[src/rtl/pipe_pkg.sv]
// Shared opcode and FSM encodings for the RV32 pipeline sequencing logic,
// plus the scoreboard source-match helper.
package pipe_pkg;

    localparam logic [6:0] OP_LW   = 7'b0000011;
    localparam logic [6:0] OP_ADDI = 7'b0010011;
    localparam logic [6:0] OP_R    = 7'b0110011;
    localparam logic [6:0] OP_SW   = 7'b0100011;
    localparam logic [6:0] OP_BEQ  = 7'b1100011;

    typedef enum logic [1:0] {
        ST_IDLE  = 2'd0,
        ST_RUN   = 2'd1,
        ST_MWAIT = 2'd2
    } state_e;

    // True when a valid scoreboard slot writes a register the ID instruction actually reads.
    function automatic logic src_hit(input logic       slot_v,
                                     input logic [4:0] slot_rd,
                                     input logic       use_rs1,
                                     input logic [4:0] rs1,
                                     input logic       use_rs2,
                                     input logic [4:0] rs2);
        return slot_v && ((use_rs1 && (rs1 == slot_rd)) || (use_rs2 && (rs2 == slot_rd)));
    endfunction

endpackage

[src/rtl/pipe_instr_decode.sv]
// Combinational IF/ID decode: register fields and read/write usage flags.
// x0 is folded into the flags, so a zero source or destination never matches.
module pipe_instr_decode
    import pipe_pkg::*;
(
    input  logic [31:0] instr,
    output logic [4:0]  rs1,
    output logic [4:0]  rs2,
    output logic [4:0]  rd,
    output logic        uses_rs1,
    output logic        uses_rs2,
    output logic        writes_rd,
    output logic        is_load,
    output logic        is_br
);

    logic [6:0] opcode;
    logic       unused_instr_bits;

    assign opcode            = instr[6:0];
    assign rd                = instr[11:7];
    assign rs1               = instr[19:15];
    assign rs2               = instr[24:20];
    assign unused_instr_bits = ^{instr[31:25], instr[14:12]};

    always_comb begin
        uses_rs1  = 1'b0;
        uses_rs2  = 1'b0;
        writes_rd = 1'b0;
        is_load   = 1'b0;
        is_br     = 1'b0;
        case (opcode)
            OP_LW: begin
                writes_rd = 1'b1;
                uses_rs1  = 1'b1;
                is_load   = 1'b1;
            end
            OP_ADDI: begin
                writes_rd = 1'b1;
                uses_rs1  = 1'b1;
            end
            OP_R: begin
                writes_rd = 1'b1;
                uses_rs1  = 1'b1;
                uses_rs2  = 1'b1;
            end
            OP_SW: begin
                uses_rs1 = 1'b1;
                uses_rs2 = 1'b1;
            end
            OP_BEQ: begin
                uses_rs1 = 1'b1;
                uses_rs2 = 1'b1;
                is_br    = 1'b1;
            end
            default: ;
        endcase
        if (rd == 5'd0)  writes_rd = 1'b0;
        if (rs1 == 5'd0) uses_rs1  = 1'b0;
        if (rs2 == 5'd0) uses_rs2  = 1'b0;
    end

endmodule

[src/rtl/pipe_hazard_ctrl.sv]
// Pipeline sequencing controller: start-up, load-use/branch-operand stalls, taken-branch
// flush and data-memory wait. Build option PIPE_FWD_EN selects the forwarding-aware hazard set.
//
//  state    | meaning
//  ---------+-------------------------------------------------
//  ST_IDLE  | core not started, all enables low
//  ST_RUN   | pipeline advancing, stalling or flushing
//  ST_MWAIT | data memory busy, whole pipeline frozen
module pipe_hazard_ctrl
    import pipe_pkg::*;
#(
    parameter int CNT_W = 16
) (
    input  logic             clk_i,
    input  logic             rst_i,
    input  logic             start_i,
    input  logic [31:0]      instr_i,
    input  logic             branch_taken_i,
    input  logic             dmem_busy_i,
    output logic             pc_we_o,
    output logic             ifid_we_o,
    output logic             ifid_flush_o,
    output logic             idex_bubble_o,
    output logic             back_we_o,
    output logic [1:0]       state_o,
    output logic [CNT_W-1:0] stall_cnt_o
);

    state_e state_q, state_d;

    logic [4:0] dec_rs1, dec_rs2, dec_rd;
    logic       dec_uses_rs1, dec_uses_rs2, dec_writes_rd, dec_is_load, dec_is_br;

    logic       ex_v_q, ex_load_q, mem_v_q, mem_load_q;
    logic [4:0] ex_rd_q, mem_rd_q;
    logic       ex_hit, mem_hit, stall;
    logic       sb_adv, cnt_inc;
    logic [CNT_W-1:0] stall_cnt_q;

    pipe_instr_decode u_decode (
        .instr     (instr_i),
        .rs1       (dec_rs1),
        .rs2       (dec_rs2),
        .rd        (dec_rd),
        .uses_rs1  (dec_uses_rs1),
        .uses_rs2  (dec_uses_rs2),
        .writes_rd (dec_writes_rd),
        .is_load   (dec_is_load),
        .is_br     (dec_is_br)
    );

    assign ex_hit  = src_hit(ex_v_q, ex_rd_q, dec_uses_rs1, dec_rs1, dec_uses_rs2, dec_rs2);
    assign mem_hit = src_hit(mem_v_q, mem_rd_q, dec_uses_rs1, dec_rs1, dec_uses_rs2, dec_rs2);

`ifdef PIPE_FWD_EN
    // Only a load in EX, or a branch comparing in ID before the value reaches a forward path.
    assign stall = (ex_hit & ex_load_q) | (dec_is_br & (ex_hit | (mem_hit & mem_load_q)));
`else
    logic unused_mem_load;
    assign unused_mem_load = mem_load_q;
    assign stall = ex_hit | mem_hit;
`endif

    always_ff @(posedge clk_i or negedge rst_i) begin
        if (!rst_i) state_q <= ST_IDLE;
        else        state_q <= state_d;
    end

    always_comb begin
        state_d       = state_q;
        pc_we_o       = 1'b0;
        ifid_we_o     = 1'b0;
        ifid_flush_o  = 1'b0;
        idex_bubble_o = 1'b0;
        back_we_o     = 1'b0;
        sb_adv        = 1'b0;
        cnt_inc       = 1'b0;
        case (state_q)
            ST_IDLE: begin
                if (start_i) state_d = ST_RUN;
            end
            ST_RUN: begin
                if (dmem_busy_i) begin
                    state_d = ST_MWAIT;
                    cnt_inc = 1'b1;
                end else if (stall) begin
                    idex_bubble_o = 1'b1;
                    back_we_o     = 1'b1;
                    sb_adv        = 1'b1;
                    cnt_inc       = 1'b1;
                end else begin
                    pc_we_o      = 1'b1;
                    ifid_we_o    = 1'b1;
                    back_we_o    = 1'b1;
                    ifid_flush_o = dec_is_br & branch_taken_i;
                    sb_adv       = 1'b1;
                end
            end
            ST_MWAIT: begin
                cnt_inc = 1'b1;
                if (!dmem_busy_i) state_d = ST_RUN;
            end
            default: state_d = ST_IDLE;
        endcase
    end

    // Shadow of the EX and MEM destination registers; a bubble enters EX as empty.
    always_ff @(posedge clk_i or negedge rst_i) begin
        if (!rst_i) begin
            ex_v_q     <= 1'b0;
            ex_rd_q    <= '0;
            ex_load_q  <= 1'b0;
            mem_v_q    <= 1'b0;
            mem_rd_q   <= '0;
            mem_load_q <= 1'b0;
        end else if (sb_adv) begin
            mem_v_q    <= ex_v_q;
            mem_rd_q   <= ex_rd_q;
            mem_load_q <= ex_load_q;
            ex_v_q     <= dec_writes_rd & ~idex_bubble_o;
            ex_rd_q    <= dec_rd;
            ex_load_q  <= dec_is_load & ~idex_bubble_o;
        end
    end

    always_ff @(posedge clk_i or negedge rst_i) begin
        if (!rst_i)                               stall_cnt_q <= '0;
        else if (cnt_inc && (stall_cnt_q != '1))  stall_cnt_q <= stall_cnt_q + CNT_W'(1);
    end

    assign state_o     = state_q;
    assign stall_cnt_o = stall_cnt_q;

endmodule
[config.mk]
export PLATFORM = ihp-sg13g2
export DESIGN_NAME = pipe_hazard_ctrl
export DESIGN_NICKNAME = d
export VERILOG_FILES = /design/src/rtl/pipe_pkg.sv /design/src/rtl/pipe_instr_decode.sv /design/src/rtl/pipe_hazard_ctrl.sv
export SDC_FILE = /design/constraint.sdc
export NUM_CORES = 1
export LEC_CHECK = 0
export BUFFER_PORTS_ARGS = -buffer_cell sg13g2_buf_2
export CELL_PAD_IN_SITES_DETAIL_PLACEMENT = 0
export CELL_PAD_IN_SITES_GLOBAL_PLACEMENT = 2
export CORE_UTILIZATION = 34
export DETAILED_ROUTE_END_ITERATION = 7
export PLACE_DENSITY_LB_ADDON = 0.1
export SKIP_CTS_REPAIR_TIMING = 1
export SLEW_MARGIN = 20
export SYNTH_ARGS = -nofsm -noshare
export SYNTH_HDL_FRONTEND = slang
export SYNTH_SLANG_ARGS = --single-unit
[constraint.sdc]
create_clock -name clk_i -period 1.6 [get_ports clk_i]
set_input_delay 0.16 -clock clk_i [delete_from_list [all_inputs] [get_ports clk_i]]
set_output_delay 0.16 -clock clk_i [all_outputs]
set_load 0.1 [all_outputs]
[ihp-sg13g2_excerpts/config.mk]
# Some lines of ihp-sg13g2/config.mk
# A value set with ?= is a default, which the design's own settings replace.
export DONT_USE_CELLS += \
sg13g2_lgcp_1 \
sg13g2_sighold \
sg13g2_slgcp_1 \
sg13g2_dfrbp_2
export IO_PLACER_V ?= Metal2
export IO_PLACER_H ?= Metal3
export MIN_ROUTING_LAYER    ?= Metal2
export MAX_ROUTING_LAYER    ?= Metal5
[ihp-sg13g2_excerpts/tech.lef]
# Some lines of ihp-sg13g2/lef/sg13g2_tech.lef
LAYER Metal2
  TYPE ROUTING ;
  DIRECTION VERTICAL ;
  PITCH 0.48 ;
  WIDTH 0.20 ;
END Metal2
LAYER Metal3
  TYPE ROUTING ;
  DIRECTION HORIZONTAL ;
  PITCH 0.42 ;
  WIDTH 0.20 ;
END Metal3
LAYER Metal4
  TYPE ROUTING ;
  DIRECTION VERTICAL ;
  PITCH 0.48 ;
  WIDTH 0.20 ;
END Metal4
LAYER Metal5
  TYPE ROUTING ;
  DIRECTION HORIZONTAL ;
  PITCH 0.42 ;
  WIDTH 0.20 ;
END Metal5
# Some lines of ihp-sg13g2/lef/sg13g2_stdcell.lef
SITE CoreSite
  CLASS CORE ;
  SIZE 0.48 BY 3.78 ;
END CoreSite
[ihp-sg13g2_excerpts/setRC.tcl]
# Some lines of ihp-sg13g2/setRC.tcl
# Resistance in kohm and capacitance in pF, per um of wire. Final timing uses extracted values instead.
set_layer_rc -layer Metal2 -resistance 2.53519E-03 -capacitance 1.69121E-04
set_layer_rc -layer Metal3 -resistance 1.54329E-03 -capacitance 1.82832E-04
set_layer_rc -layer Metal4 -resistance 6.31424E-04 -capacitance 1.66454E-04
set_layer_rc -layer Metal5 -resistance 6.84051E-04 -capacitance 8.57431E-05
set_wire_rc -signal -resistance 2.07259E-03 -capacitance 1.73072E-04
set_wire_rc -clock -resistance 2.48603E-03 -capacitance 1.44812E-04
[ihp-sg13g2_excerpts/cells.lib]
/* Excerpt of the cell library that the flow read, with its values unchanged. It holds, for a
   selection of cell families, the type with the most total area after synthesis of the first run.
   It also covers part of the worst setup path after layout of the first run. Delay tables are given
   for some arcs of that path, cut to the rows and columns near its slews and loads. Where several
   tables fit an arc's edges, the slowest sets its delay; tables that set no delay on this path are
   left out. Other cells, attributes and tables are omitted. */
/* ihp-sg13g2/lib/sg13g2_stdcell_typ_1p20V_25C.lib */
library (sg13g2_stdcell_typ_1p20V_25C) {
  delay_model : table_lookup;
  capacitive_load_unit (1,pf);
  leakage_power_unit : "1pW";
  time_unit : "1ns";
  voltage_unit : "1V";
  nom_temperature : 25;
  nom_voltage : 1.2;
  operating_conditions (sg13g2_stdcell_typ_1p20V_25C) {
    process : 1;
    temperature : 25;
    voltage : 1.2;
  }
  lu_table_template (TIMING_DELAY_7x7ds1) {
    variable_1 : input_net_transition;
    variable_2 : total_output_net_capacitance;
  }
  cell (sg13g2_a22oi_1) {
    area : 10.8486;
    pin (Y) {
      direction : "output";
      function : "!((A1*A2)+(B1*B2))";
      timing () {
        related_pin : "A2";
        timing_sense : negative_unate;
        timing_type : combinational;
        when : "(A1 * B1)";
        cell_fall (TIMING_DELAY_7x7ds1) {
          index_1 ("0.0966, 0.174");
          index_2 ("0.001, 0.0234");
          values ( \
            "0.0785711, 0.180684", \
            "0.0991092, 0.213344" \
          );
        }
      }
    }
    pin (A1) {
      direction : "input";
      capacitance : 0.00310361;
      rise_capacitance : 0.00308057;
      fall_capacitance : 0.00312665;
    }
    pin (A2) {
      direction : "input";
      capacitance : 0.00309569;
      rise_capacitance : 0.00314706;
      fall_capacitance : 0.00304433;
    }
    pin (B1) {
      direction : "input";
      capacitance : 0.00303787;
      rise_capacitance : 0.00317505;
      fall_capacitance : 0.0029007;
    }
    pin (B2) {
      direction : "input";
      capacitance : 0.00301539;
      rise_capacitance : 0.00307879;
      fall_capacitance : 0.002952;
    }
  }
  cell (sg13g2_and2_2) {
    area : 10.8864;
    pin (X) {
      direction : "output";
      function : "(A*B)";
      timing () {
        related_pin : "B";
        timing_sense : positive_unate;
        timing_type : combinational;
        cell_fall (TIMING_DELAY_7x7ds1) {
          index_1 ("0.0186, 0.0966");
          index_2 ("0.001, 0.0468");
          values ( \
            "0.074497, 0.139171", \
            "0.114146, 0.179688" \
          );
        }
      }
    }
    pin (A) {
      direction : "input";
      capacitance : 0.00253864;
      rise_capacitance : 0.00254264;
      fall_capacitance : 0.00253463;
    }
    pin (B) {
      direction : "input";
      capacitance : 0.00255322;
      rise_capacitance : 0.00261141;
      fall_capacitance : 0.00249503;
    }
  }
  cell (sg13g2_buf_16) {
    area : 45.36;
    pin (X) {
      direction : "output";
      function : "A";
      timing () {
        related_pin : "A";
        timing_sense : positive_unate;
        timing_type : combinational;
        cell_fall (TIMING_DELAY_7x7ds1) {
          index_1 ("0.0186, 0.0966");
          index_2 ("0.001, 0.3744");
          values ( \
            "0.0631229, 0.12956", \
            "0.100157, 0.167888" \
          );
        }
      }
    }
    pin (A) {
      direction : "input";
      capacitance : 0.0170499;
      rise_capacitance : 0.0173358;
      fall_capacitance : 0.016764;
    }
  }
  cell (sg13g2_dfrbpq_1) {
    area : 48.9888;
    cell_leakage_power : 510.516;
    pin (Q) {
      direction : "output";
      function : "IQ";
    }
    pin (CLK) {
      direction : "input";
      capacitance : 0.00276968;
      rise_capacitance : 0.00296935;
      fall_capacitance : 0.00253673;
    }
    pin (D) {
      direction : "input";
      capacitance : 0.00141962;
      rise_capacitance : 0.00140953;
      fall_capacitance : 0.00142972;
    }
    pin (RESET_B) {
      direction : "input";
      capacitance : 0.00508666;
      rise_capacitance : 0.00509659;
      fall_capacitance : 0.00507838;
    }
    ff (IQ,IQN) {
      clear : "RESET_B'";
      clocked_on : "CLK";
      next_state : "D";
    }
  }
  cell (sg13g2_mux2_1) {
    area : 18.144;
    cell_leakage_power : 246.339;
    pin (X) {
      direction : "output";
      function : "(!S*A0)+(S*A1)";
    }
    pin (A0) {
      direction : "input";
      capacitance : 0.00278055;
      rise_capacitance : 0.00282301;
      fall_capacitance : 0.00273808;
    }
    pin (A1) {
      direction : "input";
      capacitance : 0.00288461;
      rise_capacitance : 0.0029269;
      fall_capacitance : 0.00284232;
    }
    pin (S) {
      direction : "input";
      capacitance : 0.00505031;
      rise_capacitance : 0.00509659;
      fall_capacitance : 0.00500403;
    }
  }
  cell (sg13g2_nand2_2) {
    area : 10.8864;
    pin (Y) {
      direction : "output";
      function : "!(A*B)";
      timing () {
        related_pin : "A";
        timing_sense : negative_unate;
        timing_type : combinational;
        cell_rise (TIMING_DELAY_7x7ds1) {
          index_1 ("0.0186, 0.0966");
          index_2 ("0.001, 0.0468");
          values ( \
            "0.0204448, 0.0866931", \
            "0.0389719, 0.129352" \
          );
        }
      }
    }
    pin (A) {
      direction : "input";
      capacitance : 0.00559162;
      rise_capacitance : 0.00568422;
      fall_capacitance : 0.00549903;
    }
    pin (B) {
      direction : "input";
      capacitance : 0.00571313;
      rise_capacitance : 0.00595231;
      fall_capacitance : 0.00547395;
    }
  }
  cell (sg13g2_nand4_1) {
    area : 10.8864;
    cell_leakage_power : 91.5718;
    pin (Y) {
      direction : "output";
      function : "!(A*B*C*D)";
    }
    pin (A) {
      direction : "input";
      capacitance : 0.00287103;
      rise_capacitance : 0.00290247;
      fall_capacitance : 0.00283958;
    }
    pin (B) {
      direction : "input";
      capacitance : 0.00301034;
      rise_capacitance : 0.00310698;
      fall_capacitance : 0.00291369;
    }
    pin (C) {
      direction : "input";
      capacitance : 0.00302907;
      rise_capacitance : 0.00313842;
      fall_capacitance : 0.00291972;
    }
    pin (D) {
      direction : "input";
      capacitance : 0.00299934;
      rise_capacitance : 0.00312127;
      fall_capacitance : 0.00287742;
    }
  }
  cell (sg13g2_nor2_2) {
    area : 10.8864;
    pin (Y) {
      direction : "output";
      function : "!(A+B)";
      timing () {
        related_pin : "A";
        timing_sense : negative_unate;
        timing_type : combinational;
        cell_fall (TIMING_DELAY_7x7ds1) {
          index_1 ("0.0186, 0.0966");
          index_2 ("0.001, 0.0234");
          values ( \
            "0.0236448, 0.0508169", \
            "0.0488899, 0.091966" \
          );
        }
      }
    }
    pin (A) {
      direction : "input";
      capacitance : 0.00580332;
      rise_capacitance : 0.0057576;
      fall_capacitance : 0.00584904;
    }
    pin (B) {
      direction : "input";
      capacitance : 0.00560432;
      rise_capacitance : 0.00575112;
      fall_capacitance : 0.00545751;
    }
  }
  cell (sg13g2_nor4_1) {
    area : 10.8864;
    cell_leakage_power : 99.7618;
    pin (Y) {
      direction : "output";
      function : "!(A+B+C+D)";
    }
    pin (A) {
      direction : "input";
      capacitance : 0.00298675;
      rise_capacitance : 0.0029524;
      fall_capacitance : 0.00302109;
    }
    pin (B) {
      direction : "input";
      capacitance : 0.003003;
      rise_capacitance : 0.00299387;
      fall_capacitance : 0.00301212;
    }
    pin (C) {
      direction : "input";
      capacitance : 0.00297233;
      rise_capacitance : 0.00298617;
      fall_capacitance : 0.00295848;
    }
    pin (D) {
      direction : "input";
      capacitance : 0.00283259;
      rise_capacitance : 0.00292446;
      fall_capacitance : 0.00274073;
    }
  }
  cell (sg13g2_or4_1) {
    area : 14.5152;
    pin (X) {
      direction : "output";
      function : "(A+B+C+D)";
      timing () {
        related_pin : "C";
        timing_sense : positive_unate;
        timing_type : combinational;
        cell_fall (TIMING_DELAY_7x7ds1) {
          index_1 ("0.0186, 0.0966, 0.174");
          index_2 ("0.001, 0.0234");
          values ( \
            "0.166238, 0.252877", \
            "0.191865, 0.279143", \
            "0.213231, 0.301363" \
          );
        }
      }
    }
    pin (A) {
      direction : "input";
      capacitance : 0.00258785;
      rise_capacitance : 0.00260102;
      fall_capacitance : 0.00257468;
    }
    pin (B) {
      direction : "input";
      capacitance : 0.00249715;
      rise_capacitance : 0.00253225;
      fall_capacitance : 0.00246206;
    }
    pin (C) {
      direction : "input";
      capacitance : 0.00246439;
      rise_capacitance : 0.00251537;
      fall_capacitance : 0.00241342;
    }
    pin (D) {
      direction : "input";
      capacitance : 0.00238229;
      rise_capacitance : 0.00248657;
      fall_capacitance : 0.00227801;
    }
  }
  cell (sg13g2_xnor2_1) {
    area : 14.5152;
    cell_leakage_power : 194.767;
    pin (Y) {
      direction : "output";
      function : "!(A^B)";
    }
    pin (A) {
      direction : "input";
      capacitance : 0.00562179;
      rise_capacitance : 0.00565498;
      fall_capacitance : 0.0055886;
    }
    pin (B) {
      direction : "input";
      capacitance : 0.00508831;
      rise_capacitance : 0.00510961;
      fall_capacitance : 0.00506701;
    }
  }
}
# == Use of the excerpt's cells after synthesis of the first run ==
# synth_cell_usage
lib_cell,count,area_um2
dfrbpq_1,30,1469.7
mux2_1,15,272.2
xnor2_1,17,246.8
nand4_1,10,108.9
nor4_1,8,87.1
or4_1,1,14.5
and2_2,1,10.9
a22oi_1,1,10.8
types not in the excerpt (20),76,792.9
total,159,3013.7

# == Worst setup path after layout of the first run, arc by arc ==
# Extracted parasitics: loads include the wires, and delays are computed at the effective capacitance, not at the whole load.
# layout_path_start
path_kind,register to output
launch_clock_arrival_ns,0.2156
# layout_path_arcs
lib_cell,pins,edge_in_out,input_wire_delay_ns,input_transition_ns,load_pF,cell_delay_ns,t_out_ns
dfrbpq_2,CLK->Q,rise->fall,0.0000,0.0373,0.0221,0.2044,0.4201
xor2_1,B->X,fall->fall,0.0003,0.0464,0.0081,0.1116,0.5319
nor4_2,A->Y,fall->rise,0.0001,0.0700,0.0043,0.1475,0.6795
a22oi_1,A2->Y,rise->fall,0.0000,0.1010,0.0154,0.1460,0.8255
or4_1,C->X,fall->fall,0.0003,0.1148,0.0089,0.2277,1.0535
buf_2,A->X,fall->fall,0.0001,0.0595,0.0135,0.0970,1.1507
nand2_2,A->Y,fall->rise,0.0001,0.0338,0.0101,0.0381,1.1889
nor2_2,A->Y,rise->fall,0.0000,0.0354,0.0094,0.0405,1.2294
and2_2,B->X,fall->fall,0.0001,0.0483,0.0189,0.1149,1.3444
buf_16,A->X,fall->fall,0.0002,0.0436,0.1054,0.0927,1.4372
# layout_capture
arrival_ns,1.4392
required_time_ns,1.4400
slack_ns,0.0008

==> parameters.txt, run 1 <==
Parameter                              Value

Clock network
  Count of H-tree levels built during CTS ... 3
  Clock network latency to the later pin of the worst-skew pair ... 0.22 ns
  Maximum count of clock buffers along a single path ... 2
  CTS sink cnt ... 30
  Clock root buffer master ... sg13g2_buf_4
  Number of buffers created by CTS ... 9
  Clock transition at path regs ... approximately 0.040 ns
  Clock tree from TritonCTS ... done

Global route
  Largest net degree at the start of global routing ... 9
  Grt ovf ... 0
  Vias in the first global route ... 1463
  Antenna violations before repair ... 0
  Overall fraction of global-route tracks in use ... 5.300%
  Wire length of the first global-routing pass ... about 9.4 mm

STA
  Clock skew after layout ... 0.008016 ns
  Setup_tns ... 0 ns
  Final Max Slew Viols ... 0
  Endpoints failing hold ... 0
  Crit path setup slack, layout ... around 0.00085 ns
  Final setup viols ... 0
  Number of max-fanout violations in the final report ... 0
  Tmin final ... 1.599 ns
  Highest achievable clock rate ... 0.6253 GHz
  Slew at the pin closest to its max-slew limit ... between 0.3 and 0.4 ns
  Crit share post-route ... 99.95%
  Hold Worst Slack ... 0.1185 ns
  Unrepaired setup endpoints after global routing ... true
  Normalized max-slew margin ... 86.74%

Placed design
  Global placement routability congestion ... 0.5249
  Post-Place Worst Slack ... between 0.04 and 0.05 ns
  Port Buffer Count ... 49
  Post-DP HPWL ... 4.851 mm

Critical path
  Arr. time, crit path ... between 1 and 1.5 ns
  Critical path startpoint category ... flip-flop
  CP Max Fanout ... 4
  CP Capture Type ... output pin
  Critical Path RT ... 1.44 ns
  Class of the most critical setup path ... flip-flop to output pin

Worst hold path
  Worst hold path type ... input pin to flip-flop

Run status
  Run status ... completed

Route
  Routed WL ... 6.119 mm
  Metal4 routed WL ... 42 microns
  Metal3 WL post-DR ... roughly 2.8 mm
  Vias post-DR ... 1346
  Metal2 WL ... roughly 3.2 mm
  Per-cell via count in the routed design ... between 5 and 6
  DR WL/cell ... roughly 25 microns
  Post-route ant nets ... 0
  Pre-Repair DR Iteration Count ... 4
  Number of DRC markers after the initial detailed-route iteration ... 61
  Residual DRC ... 0

Synth
  Mean cell area of the mapped netlist ... 18.95 sq um
  Top post-synthesis cells by count ... sg13g2_dfrbpq_1 (30), sg13g2_xnor2_1 (17), sg13g2_xor2_1 (17), sg13g2_mux2_1 (15), sg13g2_nand4_1 (10)
  Distinct cell type count after synthesis ... 28
  Flops & latches, synth ... 30
  Register area share after synthesis ... ~49%
  Area leader, netlist ... sg13g2_dfrbpq_1
  Cell with the most instances after synthesis ... sg13g2_dfrbpq_1
  Post-synthesis instance total ... approximately 160
  Number of warnings reported in the yosys synthesis log ... 1
  Area share of the leading cell type in the synthesized netlist ... 48.77%
  Most common flop cell mapped by yosys ... sg13g2_dfrbpq_1
  Cell area after technology mapping ... 0.003014 sq mm
  Area contributors post-synth ... sg13g2_dfrbpq_1 (49%), sg13g2_mux2_1 (9.0%), sg13g2_xnor2_1 (8.2%), sg13g2_xor2_1 (8.2%), sg13g2_nand4_1 (3.6%)
  Net count of the mapped netlist ... 196

Cells and area
  Post-layout util ... between 40% and 50%
  Fraction of final layout cells with drive strength greater than 1 ... 36.10%
  Syn-to-layout area delta ... 28.48%
  Number of diodes ... 0
  Filler cell count in the final layout ... 515
  Number of nets in the final layout ... 273

Power and ir drop
  Worst ir drop on vdd ... 5.997 mV
  Tot Pwr ... between 0.003 and 0.004 W
  Static Leak ... 310.6 nW
  Power density over the cells ... 801.4 mW/mm^2

Floorplan
  Chip Width ... 129.2 microns
  Number of tapcells ... 0
  Number of placed I/O pins ... 60
  Height of the die ... 129.2 microns
  Die Footprint ... 0.01668 sq mm
  Initial core utilization ... a little over a third
  Area of the core ... 0.008491 sq mm
  Cell row count ... 24

Flow run
  Count of maximum capacitance violations ... 0
## layout make-up
class | instances | area [sq um] | area share, %
clock buffer | 14 | 166.9 | 4.311
timing repair buffer | 71 | 685.8 | 17.71
multi-input combinational | 117 | 1475 | 38.10
inverter | 7 | 38.10 | 0.9841
sequential | 30 | 1495 | 38.61
clock inverter | 2 | 10.89 | 0.2812
## final timing paths
kind	from	end	slack [ns]	depth (start not counted)
min in group asynchronous	rst_i	stall_cnt_o[9]	0.17	1
max in group asynchronous	rst_i	mem_rd_q[3]	1.11	2
max reg2reg	ex_rd_q[2]	stall_cnt_o[3]	0.05	9
min reg2reg	stall_cnt_o[3]	stall_cnt_o[3]	0.29	1
min	dmem_busy_i	state_o[1]	0.12	2
max	ex_rd_q[2]	ifid_flush_o	0.0008	9
## registers in the layout, summed over array words and instances (netlist names)
| signal | count |
|---|---|
| mem_v_q | 1 |
| ex_rd_q | 5 |
| mem_rd_q | 5 |
| stall_cnt_o | 16 |
| ex_v_q | 1 |
| state_o | 2 |
## report_power, final
part / internal, W / switching, W / total (W)
Combinational: 0.000430 / 0.000696 / 0.00113
Sequential: 0.00137 / 0.000178 / 0.00155
Clock: 0.000244 / 0.000187 / 0.000431
Total: 0.00204 / 0.00106 / 0.00310
## per-layer routing
metal	vias to the layer above	track usage (%)	part of all wire, %
Metal1	741	-	-
Metal2	593	12.58	53
Metal3	12	9.011	46
Metal4	0	0	0.69
Metal5	-	0	0
## layout by cell type (no fill, tap or decap), types with 9 or more instances in the layout
master	n
sg13g2_buf_1	21
sg13g2_dfrbpq_2	14
sg13g2_dfrbpq_1	16
sg13g2_buf_2	51
sg13g2_nand3_1	9
sg13g2_mux2_1	15
sg13g2_buf_4	10
sg13g2_inv_1	9
sg13g2_xor2_1	17
sg13g2_nand4_1	10
sg13g2_xnor2_1	17
## per-stage QoR
step / cell area [sq um] / cells
2_1_floorplan: 3034 / 159
5_1_grt: 3872 / 241
3_5_place_dp: 3513 / 216
3_3_place_gp: 3513 / 216
4_1_cts: 3690 / 232
6_report: 3872 / 241
## worst max-delay path: stages (launching register included)
cell	delay [ns]
sg13g2_dfrbpq_2	0.20
sg13g2_xor2_1	0.11
sg13g2_nor4_2	0.15
sg13g2_a22oi_1	0.15
sg13g2_or4_1	0.23
sg13g2_buf_2	0.10
sg13g2_nand2_2	0.04
sg13g2_nor2_2	0.04
sg13g2_and2_2	0.11
sg13g2_buf_16	0.09
## cells by family after synthesis
kind of cell              count (synthesis)  share of synthesized area [%]
and+or+nand+nor                          61                          19.99
AOI/OAI and AO/OA                         7                          2.347
DFF                                      30                          48.77
xor gates and xnor gates                 34                          16.38
muxes                                    15                          9.031
buffers and inverters                    12                          3.492
Note: power is estimated with default switching activity, not from simulation.
==> inputs of run 2 (changes only) <==
- ABC_AREA: default -> 1
- CORE_UTILIZATION: 34 -> 33
- PLACE_DENSITY: default -> 0.91
- PLACE_DENSITY_LB_ADDON: 0.1 -> default
- SKIP_LAST_GASP: default -> 1
==> run 2 against run 1 <==
Power down 3.0%; cell count up 29%; core utilization down 2.4 points; largest cell class is now multi-input gates; critical path type is now flip-flop to flip-flop; worst setup slack better by 0.053 ns; highest routed layer is now Metal5; global-route usage down 0.12 points.
==> parameters.txt, run 2 <==
Parameter                              Value

Route
  Post-route ant nets ... 0
  Pre-Repair DR Iteration Count ... 4
  Routed WL ... 6.566 mm
  Number of DRC markers after the initial detailed-route iteration ... 44
  Vias post-DR ... around 1600
  Per-cell via count in the routed design ... around 5
  DR WL/cell ... 21.04 microns
  Residual DRC ... 0

STA
  Normalized max-slew margin ... 90.78%
  Number of max-fanout violations in the final report ... 0
  Endpoints failing hold ... 0
  Final setup viols ... 0
  Clock skew after layout ... 0.008508 ns
  Hold Worst Slack ... 0.1032 ns
  Crit share post-route ... 96.64%
  Final Max Slew Viols ... 0
  Tmin final ... 1.546 ns
  Unrepaired setup endpoints after global routing ... true
  Highest achievable clock rate ... 0.6467 GHz
  Slew at the pin closest to its max-slew limit ... 0.2311 ns

Global route
  Overall fraction of global-route tracks in use ... under 10%
  Wire length of the first global-routing pass ... 10.34 mm
  Antenna violations before repair ... 0
  Largest net degree at the start of global routing ... 9
  Grt ovf ... 0
  Vias in the first global route ... 1728

Cells and area
  Syn-to-layout area delta ... 27.29%
  Most common cell after layout, fill and taps aside ... sg13g2_buf_2
  Post-layout util ... a little over two fifths
  Max reg flops ... 16
  Number of diodes ... 0
  Number of nets in the final layout ... 344
  Commonest cells after routing, fill and taps aside ... sg13g2_buf_2 (50), sg13g2_buf_1 (31), sg13g2_nand2_2 (28)
  Filler cell count in the final layout ... 634
  Fraction of final layout cells with drive strength greater than 1 ... 34.29%

Synth
  Area leader, netlist ... sg13g2_dfrbpq_1
  Post-synthesis instance total ... 221
  Area share of the leading cell type in the synthesized netlist ... 43.95%
  Most common flop cell mapped by yosys ... sg13g2_dfrbpq_1
  Cell with the most instances after synthesis ... sg13g2_dfrbpq_1
  Number of warnings reported in the yosys synthesis log ... 1
  Register area share after synthesis ... 43.95%
  Distinct cell type count after synthesis ... 22
  Net count of the mapped netlist ... about 260
  Flops & latches, synth ... 30
  Area contributors post-synth ... sg13g2_dfrbpq_1 (44%), sg13g2_xnor2_1 (9.1%), sg13g2_nand2_2 (7.2%), sg13g2_nand2_1 (6.1%), sg13g2_nand3_1 (5.2%)
  Cell area after technology mapping ... 0.003344 sq mm
  Mean cell area of the mapped netlist ... 15.13 sq um
  Top post-synthesis cells by count ... sg13g2_dfrbpq_1 (30), sg13g2_nand2_1 (28), sg13g2_nand2_2 (22), sg13g2_xnor2_1 (21)

Placed design
  Port Buffer Count ... 49
  Global placement routability congestion ... about 0.5
  Post-DP HPWL ... 5.282 mm

Critical path
  Class of the most critical setup path ... flip-flop to flip-flop
  CP Max Fanout ... 8
  Critical Path RT ... ~1.7 ns
  Slowest Stage Delay on Critical Path ... 0.20 ns
  Chain of cells forming the critical path ... nand2_2, nor3_2, nand4_1, nor3_2, nand3_1, nor3_2, nand3_1, buf_2, buf_8, nand3_1, nand2_2
  Critical path startpoint category ... flip-flop
  Path depth of the worst reg2reg path ... 11
  CP Capture Type ... flip-flop
  Worst-path cell with the longest stage delay ... sg13g2_nand4_1
  Setup crit start ... stall_cnt_o[1]
  Critical register-to-register path startpoint ... stall_cnt_o[1]
  Arr. time, crit path ... approximately 1.7 ns

Worst hold path
  Worst hold path type ... input pin to flip-flop
  Worst hold path startpoint ... dmem_busy_i
  Worst Hold Depth ... 2

Floorplan
  Height of the die ... 135.7 microns
  Initial core utilization ... between 30 and 40%
  Area of the core ... 0.009859 sq mm
  Chip Width ... 135.7 microns
  Cell row count ... 26
  Die Footprint ... 0.01841 sq mm
  Number of placed I/O pins ... 60
  Number of tapcells ... 0

Clock network
  Number of buffers created by CTS ... 9
  Clock tree from TritonCTS ... done
  Clock network latency to the later pin of the worst-skew pair ... 0.22 ns
  Clock transition at path regs ... 0.04 ns
  CTS sink cnt ... 30
  Count of H-tree levels built during CTS ... 3
  Clock root buffer master ... sg13g2_buf_4
  Maximum count of clock buffers along a single path ... 2

Power and ir drop
  Static Leak ... roughly 370 nW
  Power density over the cells ... about 710 mW/mm^2
  Worst ir drop on vdd ... ~3.6 mV

Flow run
  Count of maximum capacitance violations ... 0

Run status
  Run status ... completed
-- run 2: cell count changes after synthesis, sizes merged, moves of 8 or more --
cell	previous run	this run
nand2	7	50
inv	7	20
nor2	5	16
nor3	1	12
mux2	15	5
nand3	9	19
xor2	17	8
and2	8	0
-- run 2: final timing paths --
check,end,slack (ns)
worst max register to register,stall_cnt_o[8],0.05
worst min register to register,mem_v_q,0.31
max in group asynchronous,stall_cnt_o[5],1.12
min in group asynchronous,ex_rd_q[1],0.18
worst min-delay path,state_o[0],0.10
worst max-delay path,stall_cnt_o[8],0.05
-- run 2: area by class of cell --
type | count | area, sq um | share of cell area, %
multi-input cells | 165 | 1744 | 40.96
flip-flops and latches | 30 | 1482 | 34.83
repair buffers | 81 | 742.1 | 17.43
clock buffers | 14 | 166.9 | 3.922
inverters | 20 | 110.7 | 2.600
clock inverters | 2 | 10.89 | 0.2558
-- run 2: logic make-up (layout without fill, tap and decap cells) --
kind of cell           count (synthesis)  count (layout)  synth area share [%]
flip-flops                            30              30                 43.95
buffers and inverters                 26             117                 5.317
AND/OR/NAND/NOR                      113             113                 30.55
multiplexers                           5               5                 2.713
XOR/XNOR                              29              29                 12.59
AO/OA/AOI/OAI                         18              18                 4.883
-- run 2: critical path: cells and delay by family (launching register included) --
family / cells / cell delay, ns
simple gates: 9 / 1.04
flops: 1 / 0.19
buf+inv: 2 / 0.20
-- run 2: routing by layer --
metal	global-route usage [%]	share of wire, %	up-vias	routed length (microns)
Metal5	0	0.015	-	1
Metal4	0	0.29	2	19
Metal3	8.479	47	12	3083
Metal2	12.71	53	641	3461
Metal1	-	-	919	-
-- run 2: stage by stage --
| step | std cells | TNS [ns] | setup WS (ns) | cell area [sq um] | power [W] |
|---|---|---|---|---|---|
| 2_1_floorplan | 221 | -3.126 | -0.2596 | 3369 | 0.002248 |
| 3_3_place_gp | 288 | 0 | 0.04327 | 3941 | 0.002502 |
| 3_5_place_dp | 288 | 0 | 0.02721 | 3941 | 0.002517 |
| 4_1_cts | 304 | 0 | 0.03657 | 4119 | 0.002963 |
| 5_1_grt | 312 | -1.061 | -0.09588 | 4257 | 0.003189 |
| 6_report | 312 | 0 | 0.05370 | 4257 | 0.003009 |
-- run 2: power by group --
part | switching (W) | internal [W] | total (W)
Clock | 0.000193 | 0.000244 | 0.000437
Combinational | 0.000710 | 0.000425 | 0.00113
Sequential | 0.000122 | 0.00132 | 0.00144
==> inputs of run 3 (changes only) <==
- CORE_UTILIZATION: 33 -> 34
- CTS_BUF_LIST: default -> sg13g2_buf_8
- PLACE_DENSITY: 0.91 -> 0.93
==> run 3 against run 2 <==
Via count shrank 0.44%; first-iteration DRC count grew 18%; global-route usage grew 0.095 points; clock power grew 50%; largest power group unchanged; highest routed layer is now Metal4.
==> parameters.txt, run 3 (synthesis results as in run 2) <==
Parameter                              Value

Critical path
  Chain of cells forming the critical path ... nand2_2, nor3_2, nand4_1, nor3_2, nand3_1, nor3_2, nand3_1, buf_4, nand2_2, buf_8, nand2_2, nand2_2
  CP Max Fanout ... 8
  Setup crit start ... stall_cnt_o[1]
  Path depth of the worst reg2reg path ... 12
  CP Capture Type ... flip-flop
  Worst r2r dst ... stall_cnt_o[4]
  Critical path startpoint category ... flip-flop
  Stages on the worst setup path ... 12
  Critical path's top delay family ... simple AND/OR/NAND/NOR gates
  Critical Path RT ... 1.65 ns
  Arr. time, crit path ... 1.59 ns
  Slowest Stage Delay on Critical Path ... 0.20 ns
  Class of the most critical setup path ... flip-flop to flip-flop
  Worst reg2reg setup slack ... 0.06 ns
  Cell type with the highest occurrence count on the critical path ... sg13g2_nand2_2
  Critical register-to-register path startpoint ... stall_cnt_o[1]
  Worst-path cell with the longest stage delay ... sg13g2_dfrbpq_2
  Capture point of the critical path ... stall_cnt_o[4]
  Worst Path Buf+Inv ... 2

Cells and area
  Most common cell after layout, fill and taps aside ... sg13g2_buf_2
  Fraction of final layout cells with drive strength greater than 1 ... between 30% and 40%
  Number of nets in the final layout ... about 340
  Number of diodes ... 0
  Max reg flops ... 16
  Commonest cells after routing, fill and taps aside ... sg13g2_buf_2 (48), sg13g2_inv_1 (26), sg13g2_nand2_1 (26)
  Post-route insts no fill ... about 310
  Syn-to-layout area delta ... 29.41%
  Area occupied by registers ... 0.001479 sq mm
  Area taken by multi-input logic gates ... 0.001718 sq mm
  Filler cell count in the final layout ... a little under 600

Flow run
  Count of maximum capacitance violations ... 0

Floorplan
  Area of the core ... 0.009344 sq mm
  Number of placed I/O pins ... 60
  Number of tapcells ... 0
  Chip Width ... 134.2 microns
  Height of the die ... 134.2 microns
  Initial core utilization ... 35.79%
  Die Footprint ... 0.01800 sq mm
  Cell row count ... 25

Route
  Residual DRC ... 0
  Metal2 WL ... between 3 and 4 mm
  Routed WL ... between 6 and 7 mm
  Metal3 WL post-DR ... ~2.8 mm
  Metal4 routed WL ... 10 microns
  Uppermost layer routed ... Metal4
  Per-cell via count in the routed design ... 5.039
  Pre-Repair DR Iteration Count ... 4
  Vias post-DR ... 1567
  Number of DRC markers after the initial detailed-route iteration ... 52
  Post-route ant nets ... 0
  DR WL/cell ... 21.03 microns

Power and ir drop
  Power density over the cells ... between 700 and 800 mW/mm^2
  Int Pwr ... 0.002209 W
  Clock group share of total power ... 20.1%
  Static Leak ... ~340 nW
  Combinational group share of total power ... 35.5%
  Worst ir drop on vdd ... 4.181 mV
  Relative contribution of sequential cells to total power ... 44.4%
  Switching power total ... around 0.0011 W
  Net switching share of the total power ... 32.38%

STA
  Hold Worst Slack ... 0.1689 ns
  Crit share post-route ... 96.34%
  Final Max Slew Viols ... 0
  Tmin final ... 1.541 ns
  Slew at the pin closest to its max-slew limit ... around 0.23 ns
  Number of max-fanout violations in the final report ... 0
  Clock skew after layout ... 0.003561 ns
  Normalized max-slew margin ... between 90% and 100%
  Crit path setup slack, layout ... 0.05860 ns
  Setup_tns ... 0 ns
  Unrepaired setup endpoints after global routing ... true
  Endpoints failing hold ... 0
  Final setup viols ... 0
  Highest achievable clock rate ... ~0.65 GHz

Clock network
  Clock tree from TritonCTS ... done
  Clock root buffer master ... sg13g2_buf_8
  Clock transition at path regs ... 0.03 ns
  Maximum count of clock buffers along a single path ... 2
  CTS sink cnt ... 30
  Clock network latency to the later pin of the worst-skew pair ... 0.17 ns
  Count of H-tree levels built during CTS ... 3
  Number of buffers created by CTS ... 9

Global route
  Overall fraction of global-route tracks in use ... 5.275%
  Vias in the first global route ... 1744
  Antenna violations before repair ... 0
  Wire length of the first global-routing pass ... 10.43 mm
  Grt ovf ... 0
  Largest net degree at the start of global routing ... 9

Worst hold path
  Worst hold path type ... input pin to flip-flop
  Worst hold path startpoint ... instr_i[11]

Placed design
  Port Buffer Count ... 49
  Global placement routability congestion ... 0.4901
  Post-Place Worst Slack ... 0.03451 ns
  Post-DP HPWL ... 5.268 mm
  Number of cells in the design after placement ... 285

Run status
  Run status ... completed
==> run 3: cell count changes in the layout (fill, tap and decap cells not counted) <==
cell             before  now
sg13g2_buf_1         31   23
sg13g2_buf_2         50   48
sg13g2_buf_4         11    5
sg13g2_buf_8          3   13
sg13g2_dfrbpq_1      23   25
sg13g2_dfrbpq_2       7    5
sg13g2_inv_1         21   26
sg13g2_nand2_1       22   26
sg13g2_nand2_2       28   24
sg13g2_nor2_1        14   15
sg13g2_nor2_2         2    1
sg13g2_nor3_1         8    9
sg13g2_nor3_2         4    3
==> run 3: worst min path at each step <==
stage	to	slack, ns	cells after the start
CTS	state_o[0]	0.16	2
finish	ex_rd_q[4]	0.17	3
global route	state_o[0]	0.16	2
detailed placement	stall_cnt_o[3]	0.29	2
floorplan	state_o[0]	0.24	1
global placement	stall_cnt_o[3]	0.29	2
==> run 3: power groups by stage <==
stage,registers [W],logic (W),clock network [W]
after CTS,0.00146,0.00109,0.000673
final,0.00145,0.00116,0.000656
after global placement,0.00147,0.00107,0
after detailed placement,0.00147,0.00108,0
after global routing,0.00147,0.00126,0.000714
after floorplan,0.00166,0.000587,0
==> run 3: routing by layer <==
metal | vias up | GRT usage (%)
Metal1 | 914 | -
Metal5 | - | 0
Metal2 | 651 | 12.86
Metal4 | 0 | 0
Metal3 | 2 | 8.702
==> run 3: through the flow <==
step | utilization [%] | total power, W | cell area (sq um)
2_1_floorplan | - | 0.002248 | 3369
3_3_place_gp | 42.17 | 0.002534 | 3941
3_5_place_dp | 42.17 | 0.002551 | 3941
4_1_cts | 44.85 | 0.003222 | 4191
5_1_grt | 46.31 | 0.003445 | 4327
6_report | 46.31 | 0.003267 | 4327
==> run 3: layout make-up <==
class / count / area share (%)
inverters: 20 / 2.558
clock buffers: 9 / 4.906
multi-input cells: 165 / 39.71
flip-flops and latches: 30 / 34.17
repair buffers: 80 / 17.78
clock inverters: 7 / 0.8805
==> run 3: worst reg2reg max path, delay by kind of cell, from the launching register on <==
family	cells	stage delay, ns
buffers and inverters	2	0.19
DFF	1	0.20
and+or+nand+nor	10	1.03
